`config.mk`:
```
export PLATFORM = ihp-sg13g2
export DESIGN_NAME = led_sequencer
export DESIGN_NICKNAME = d
export VERILOG_FILES = /design/src/rtl/led_sequencer.sv
export SDC_FILE = /design/constraint.sdc
export NUM_CORES = 1
export LEC_CHECK = 0
export BUFFER_PORTS_ARGS = -buffer_cell sg13g2_buf_2
export CAP_MARGIN = 20
export CORE_UTILIZATION = 55
export DETAILED_ROUTE_END_ITERATION = 8
export PLACE_DENSITY = 0.8
export SETUP_SLACK_MARGIN = 0.05
export SLEW_MARGIN = 25
export SYNTH_ARGS = -nofsm -noshare
export SYNTH_HDL_FRONTEND = slang
export SYNTH_SLANG_ARGS = --single-unit
```
`constraint.sdc`:
```
create_clock -name clk -period 1.8 [get_ports clk]
set_input_delay 0.09 -clock clk [delete_from_list [all_inputs] [get_ports clk]]
set_output_delay 0.09 -clock clk [all_outputs]
set_load 0.05 [all_outputs]
```
`src/rtl/led_sequencer.sv`:
```
// LED pattern sequencer: off/blink/chase/bounce advanced by divider ticks,
// with PWM brightness gating on the registered LED drive.
module led_sequencer #(
  parameter int NUM_LEDS = 4,
  parameter int PWM_BITS = 4
) (
  input  logic                clk,
  input  logic                rst_n,
  input  logic                tick,
  input  logic                en,
  input  logic [1:0]          mode,
  input  logic [7:0]          period,
  input  logic [PWM_BITS-1:0] duty,
  output logic [NUM_LEDS-1:0] leds,
  output logic                step
);

  localparam int PW = (NUM_LEDS > 1) ? $clog2(NUM_LEDS) : 1;
  localparam logic [PW-1:0] LAST = PW'(NUM_LEDS - 1);

  typedef enum logic [1:0] {
    M_OFF    = 2'b00,
    M_BLINK  = 2'b01,
    M_CHASE  = 2'b10,
    M_BOUNCE = 2'b11
  } mode_e;

  mode_e               mode_q, mode_d;
  logic [7:0]          tick_cnt, cnt_d;
  logic [PW-1:0]       pos, pos_d;
  logic                dir, dir_d;
  logic                phase, phase_d;
  logic                step_d;
  logic [PWM_BITS-1:0] pwm_cnt;
  logic [NUM_LEDS-1:0] pattern;
  logic                gate;

  always_comb begin
    mode_d  = mode_e'(mode);
    cnt_d   = tick_cnt;
    pos_d   = pos;
    dir_d   = dir;
    phase_d = phase;
    step_d  = 1'b0;
    if (mode_d != mode_q) begin
      cnt_d   = '0;
      pos_d   = '0;
      dir_d   = 1'b0;
      phase_d = 1'b0;
    end else if (tick && en && mode_q != M_OFF) begin
      // >= keeps a lowered period from wrapping the count
      if (tick_cnt >= period) begin
        cnt_d  = '0;
        step_d = 1'b1;
        unique case (mode_q)
          M_BLINK: phase_d = ~phase;
          M_CHASE: pos_d = (pos == LAST) ? '0 : pos + PW'(1);
          M_BOUNCE: begin
            if (!dir) begin
              pos_d = pos + PW'(1);
              if (pos_d == LAST) dir_d = 1'b1;
            end else begin
              pos_d = pos - PW'(1);
              if (pos_d == '0) dir_d = 1'b0;
            end
          end
          default: ;
        endcase
      end else begin
        cnt_d = tick_cnt + 8'd1;
      end
    end
  end

  always_comb begin
    pattern = '0;
    unique case (1'b1)
      (mode_q == M_BLINK): pattern = {NUM_LEDS{phase}};
      (mode_q == M_CHASE),
      (mode_q == M_BOUNCE): pattern = NUM_LEDS'(1) << pos;
      default: ;
    endcase
  end

  assign gate = (pwm_cnt < duty) || (&duty);

  always_ff @(posedge clk or negedge rst_n) begin
    if (!rst_n) begin
      mode_q   <= M_OFF;
      tick_cnt <= '0;
      pos      <= '0;
      dir      <= 1'b0;
      phase    <= 1'b0;
      pwm_cnt  <= '0;
      leds     <= '0;
      step     <= 1'b0;
    end else begin
      mode_q   <= mode_d;
      tick_cnt <= cnt_d;
      pos      <= pos_d;
      dir      <= dir_d;
      phase    <= phase_d;
      pwm_cnt  <= pwm_cnt + PWM_BITS'(1);
      leds     <= pattern & {NUM_LEDS{gate}};
      step     <= step_d;
    end
  end

endmodule

```
==> run metrics, run 1 <==
RSZ-0062 raised after global routing false; P_int about 770 uW; Compound-Gate Fraction of Synth Area 13.0%; part of the Yosys area used for sequential elements 47.4%; # setup viols final 0; share of cells above drive strength 1 between 10% and 20%; vias in the first global route 1,134; non-filler cells, final around 180; WS Path Type reg -> reg; global route overflow 0; max-fanout violation count 0; CP Max Fanout 8; Worst-path clk slew roughly 70 ps; Top delay family on crit path simple AND/OR/NAND/NOR gates; die area ~0.010 mm2; f_max 0.777 GHz; combinational family with the most area after synthesis simple AND/OR/NAND/NOR gates; clock skew around 13 ps; top post-synthesis cells by area dfrbpq_1, xnor2_1, o21ai_1; pre-CTS setup slack about 560 ps; PwrDens 340 mW/mm2; gr usage total 5.95%; num ports 23; Core Footprint ~0.0042 mm2; Startpoint Class flop; post-synthesis mux area share under 10%; worst vdd ir around 0.0018 V; Die Wd between 100 and 150 um; routability cong. 0.491; Avg WL per Cell 20.9 um; most frequent cells in the layout buf_2, dfrbpq_1, nand2_1, o21ai_1, nor2_1; switching fraction of total power 15.1%; clk root buf buf_2; R2R depth 6; CTS H-tree depth 2; Tcrit/Tclk final a little under three quarters; Unique masters post-synth 27; HP Class in -> async; Final Max Tran Viols 0; Ys Warns 1; status completed; initial antenna violation count 0; Starting Density a little under three fifths; Tap Count 0; final hold violation count 0; DRT Pass-1 Iters 4; Worst slew margin 88.2%; setup TNS 0 ps; WP data arrival around 1400 ps; worst-margin pin slew between 200 and 300 ps; P_sw between 100 and 150 uW; Total Nets Final just over 200; Detailed Route WL between 3000 and 4000 um; Critical-path top delay cell nor3_1; Layout area overhead 12.1%; vias roughly 1,100; Fin Hold WS slightly below 70 ps; WP depth 6; WP buf/inv 1; ANT cells 0; most common cell after layout, fill and taps aside buf_2; flop-to-flop setup slack 510 ps; Crit. End Element flop; CTS Sinks 23; Via density approximately 6.1; Seq cells post-synth 23; critical path endpoint dir; Clock Tree Buf Depth 2; max-cap check violation count 0; row cnt 17; Post-Syn Nets around 170; Clock Power Share about 17%; Clk Latency, worst-skew pair around 200 ps; XOR/XNOR Fraction of Synth Area 6.11%; Mapped Cells 151; Synth Area per Inst 15.7 um2; share of total power in sequential cells between 70 and 80%; top cell type's share of synthesized area between 40% and 50%; dpl cells 176; simple-gate share of the synthesized area a little over a quarter; HPWL after DPL 3140 um; DRT antenna net count 0; CTS tree built; combinational share of power under 10%; synthesized area between 0.002 and 0.0025 mm2; RR Endpoint dir; worst path cell trace buf_1, nor2_1, nand2b_2, nor3_1, o21ai_1, mux2_1; Critical Path Max Stage Delay roughly 250 ps; final setup margin about 510 ps; largest net degree at the start of global routing 9; drt drc 0; CP startpoint mode_q[1]; cts bufs inserted 5; reg2reg start mode_q[1]; Leak Pwr 0.106 uW; Post-CTS Setup Inserts 0; first-pass GRT wire length approximately 6400 um; min Tclk post-route between 1000 and 1500 ps; CP required approximately 1900 ps; IO buf count 22; die height ~100 um; DRT iter0 DRCs 119; Synth area leader dfrbpq_1
## cell families after synthesis
family          count (synthesis)
compound gates                 31
mux                             3
flops                          23
simple gates                   71
xor+xnor                       10
buf+inv                        13
## flip-flops by register name (all words and copies together), names as in the netlist
signal	count
phase	1
pwm_cnt	4
dir	1
step	1
mode_q	2
tick_cnt	8
pos	2
leds	4
## layer usage
| metal | vias to the layer above | global-route usage, % | wire length [um] |
|---|---|---|---|
| Metal1 | 598 | - | - |
| Metal2 | 485 | 15.2 | 2010 |
| Metal3 | 34 | 9.35 | 1650 |
| Metal4 | 0 | 0 | 191 |
| Metal5 | - | 0 | 0 |
## repair_timing
item / in CTS / in global routing
gates resized for setup: 0 / 0
hold buffers: 2 / 0
hold endpoints to repair: 2 / 0
## how the worst min path moves through the flow
| stage | startpoint | to | depth (start not counted) |
|---|---|---|---|
| global route | rst_n | tick_cnt[3] | 1 |
| detailed placement | mode[0] | mode_q[0] | 1 |
| finish | rst_n | tick_cnt[3] | 1 |
| floorplan | mode[0] | mode_q[0] | 0 |
| CTS | rst_n | tick_cnt[3] | 1 |
| global placement | mode[0] | mode_q[0] | 1 |
## power by group through the flow
stage,combinational [uW],sequential (uW),clock [uW]
final,61.8,688,156
after floorplan,29.4,703,0
after global routing,69.2,687,180
after global placement,57.2,700,0
after detailed placement,59.0,701,0
after CTS,61.9,688,166
## through the flow
| stage | total power, uW | util (%) | area, um2 |
|---|---|---|---|
| floorplan | 732 | - | 2380 |
| global placement | 758 | 61.5 | 2580 |
| detailed placement | 760 | 61.5 | 2580 |
| CTS | 915 | 63.5 | 2660 |
| global route | 936 | 63.5 | 2660 |
| finish | 906 | 63.5 | 2660 |
## layout make-up
cell class	count	area, um2
clock buffers	5	45.4
clock inverters	1	5.44
fillers	231	1530
inverters	12	76.2
multi-input cells	115	1150
flip-flops and latches	23	1130
repair buffers	28	261
## synth_stat cells, drive strengths merged
library cell and number:
a21o 1, xor2 1, nor4 4, nor2 13, nor2b 8, o21ai 13
dfrbpq 23, nand2 13, and3 1, or2 3, mux2 3, buf 1
nand3 4, a221oi 4, nand2b 7, nand3b 3, inv 12, a22oi 1
nand4 2, nor3 5, and2 8, xnor2 9, a21oi 12
(Power assumes the default switching activity.)
==> run 2: changes to the inputs <==
==> constraint.sdc (replaced) <==
create_clock -name clk -period 1.3 [get_ports clk]
set_input_delay 0.065 -clock clk [delete_from_list [all_inputs] [get_ports clk]]
set_output_delay 0.065 -clock clk [all_outputs]
set_load 0.05 [all_outputs]
==> run 2 against run 1 <==
Effect of this change:
- power is 40% higher
- worst hold slack improved by 31 ps
- sequential cell count did not move
- clock-buffer cell count unchanged
- clock power increased by 46%
- non-clock buffer count is 7 higher
- highest routed layer is now Metal5
- clock skew rose by 4.7 ps
- sequential share of layout area shrank 0.70 points
- combinational power increased by 43%
- register-to-register slack lost 410 ps
- die area is the same
- routed wire length rose by 9.4%
==> run metrics, run 2 (same netlist as run 1, synthesis figures left out) <==
routability cong. 0.491 (unchanged); Final Instance Area 0.00272 mm2 (+2.2%); flop-to-flop setup slack 100 ps (-410 ps); R2R depth 8 (+2); DRT iter0 DRCs 136 (+14%); Via density 6.37 (+4.9%); first-pass GRT wire length 6690 um (+3.9%); drt drc 0 (unchanged); non-filler cells, final 191 (+3.8%); Worst-path clk slew 80 ps (about the same); most common cell after layout, fill and taps aside buf_2; largest net degree at the start of global routing 9 (unchanged); Avg WL per Cell 22.1 um (+5.4%); most frequent cells in the layout buf_2, dfrbpq_1, nand2_1, o21ai_1, nor2_1; f_max 0.833 GHz (+7.2%); ANT cells 0 (unchanged); CP startpoint tick_cnt[0]; total power 1270 uW (+40%); Startpoint Class flop; HP Class in -> async; Die Wd 101 um (unchanged); gr usage total 6.27% (+0.31 points); CTS H-tree depth 2 (unchanged); PwrDens 467 mW/mm2 (+37%); Crit. End Element flop; clk root buf buf_2; Worst slew margin 88.6% (+0.35 points); Final Max Tran Viols 0 (unchanged); vias in the first global route 1,122 (-1.1%); IO buf count 22 (unchanged); final setup margin 99.7 ps (-414 ps); global route overflow 0 (unchanged); initial antenna violation count 0 (unchanged); max-fanout violation count 0 (unchanged); max reg flops 8 (unchanged); CP Max Fanout 7 (-1); final hold violation count 0 (unchanged); worst-margin pin slew 286 ps (-8.81 ps); pre-CTS setup slack 111 ps (-445 ps); largest registers tick_cnt x8, leds x4, pwm_cnt x4; dpl cell area 0.00258 mm2 (unchanged); row cnt 17 (unchanged); die height 101 um (unchanged); RSZ-0062 raised after global routing true; CP required 1380 ps (-500 ps); num ports 23 (unchanged); final core utilization 64.9% (+1.4 points); RR Endpoint tick_cnt[2]; CTS Sinks 23 (unchanged); Clk Latency, worst-skew pair 210 ps (about the same); Tcrit/Tclk final 92.3% (+21 points); Most flops, register tick_cnt; # setup viols final 0 (unchanged); die area 0.0101 mm2 (unchanged); min Tclk post-route 1200 ps (-86.2 ps); WS Path Type reg -> reg; Starting Density 56.6% (unchanged); max-cap check violation count 0 (unchanged); dpl cells 176 (unchanged); Layout area overhead 14.6%; Total Nets Final 210 (+3.4%); reg2reg start tick_cnt[0]; HPWL after DPL 3160 um (+0.73%); Tap Count 0 (unchanged); cts bufs inserted 5 (unchanged); share of cells above drive strength 1 18.8% (+1.5 points); status completed; DRT Pass-1 Iters 4 (unchanged); Detailed Route WL 4220 um (+9.4%); Clock Tree Buf Depth 2 (unchanged); critical path endpoint tick_cnt[2]; vias 1,216 (+8.9%); WP data arrival 1280 ps (-80 ps); CTS tree built; worst vdd ir 0.00351 V (+99%); Core Footprint 0.00419 mm2 (unchanged); Leak Pwr 0.106 uW (-0.51%); clock skew 17.5 ps (+4.69 ps); DRT antenna net count 0 (unchanged)
[run 2: cell types whose count changed in the layout (fill, tap and decap cells not counted), sizes merged]
cell,delta
buf,+7
[run 2: where the power goes]
group / total [uW] / internal [uW] / switching (uW)
Sequential: 953 / 949 / 4.32
Clock: 228 / 79.5 / 149
Combinational: 88.3 / 38.6 / 49.7
Total: 1270 / 1070 / 203
[run 2: how the worst min path moves through the flow]
stage / from / end / slack [ps] / depth (start not counted)
after CTS: rst_n / tick_cnt[0] / 90 / 1
after global placement: mode[0] / mode_q[0] / 170 / 1
after detailed placement: mode[0] / mode_q[0] / 180 / 1
after floorplan: mode[0] / mode_q[0] / 100 / 0
final: rst_n / tick_cnt[3] / 100 / 1
after global routing: rst_n / tick_cnt[3] / 80 / 1
[run 2: layout make-up]
type,instances,area [um2]
multi-input combinational,115,1150
timing repair buffer,35,314
fill,208,1470
inverter,12,76.2
clock buffer,5,45.4
clock inverter,1,5.44
sequential,23,1130
[run 2: layer usage]
layer	share of wire, %	routed length [um]	vias to the layer above	track usage, %
Metal4	5.1	214	3	0
Metal1	-	-	613	-
Metal5	0.76	32	-	0
Metal2	53	2240	551	16.4
Metal3	41	1730	49	9.53
[run 2: worst max-delay path, stage by stage, from the launching register on]
cell and delay (ps):
dfrbpq_1 250, nor2b_1 90, o21ai_1 60, a221oi_1 160, buf_2 130, o21ai_1 110
buf_1 100, a21o_1 110, a21oi_1 80
[run 2: through the flow]
step / setup TNS [ps] / hold WS (ps)
floorplan: 0 / 97.2
global placement: 0 / 173
detailed placement: 0 / 180
CTS: 0 / 92.6
global route: -10.8 / 84.1
finish: 0 / 98.8
[run 2: what timing repair did]
action | CTS | global route
setup buffers | 0 | 7
hold endpoints to repair | 2 | 0
hold buffers | 2 | 0
gates resized for setup | 0 | 3
setup endpoints to repair | 0 | 11
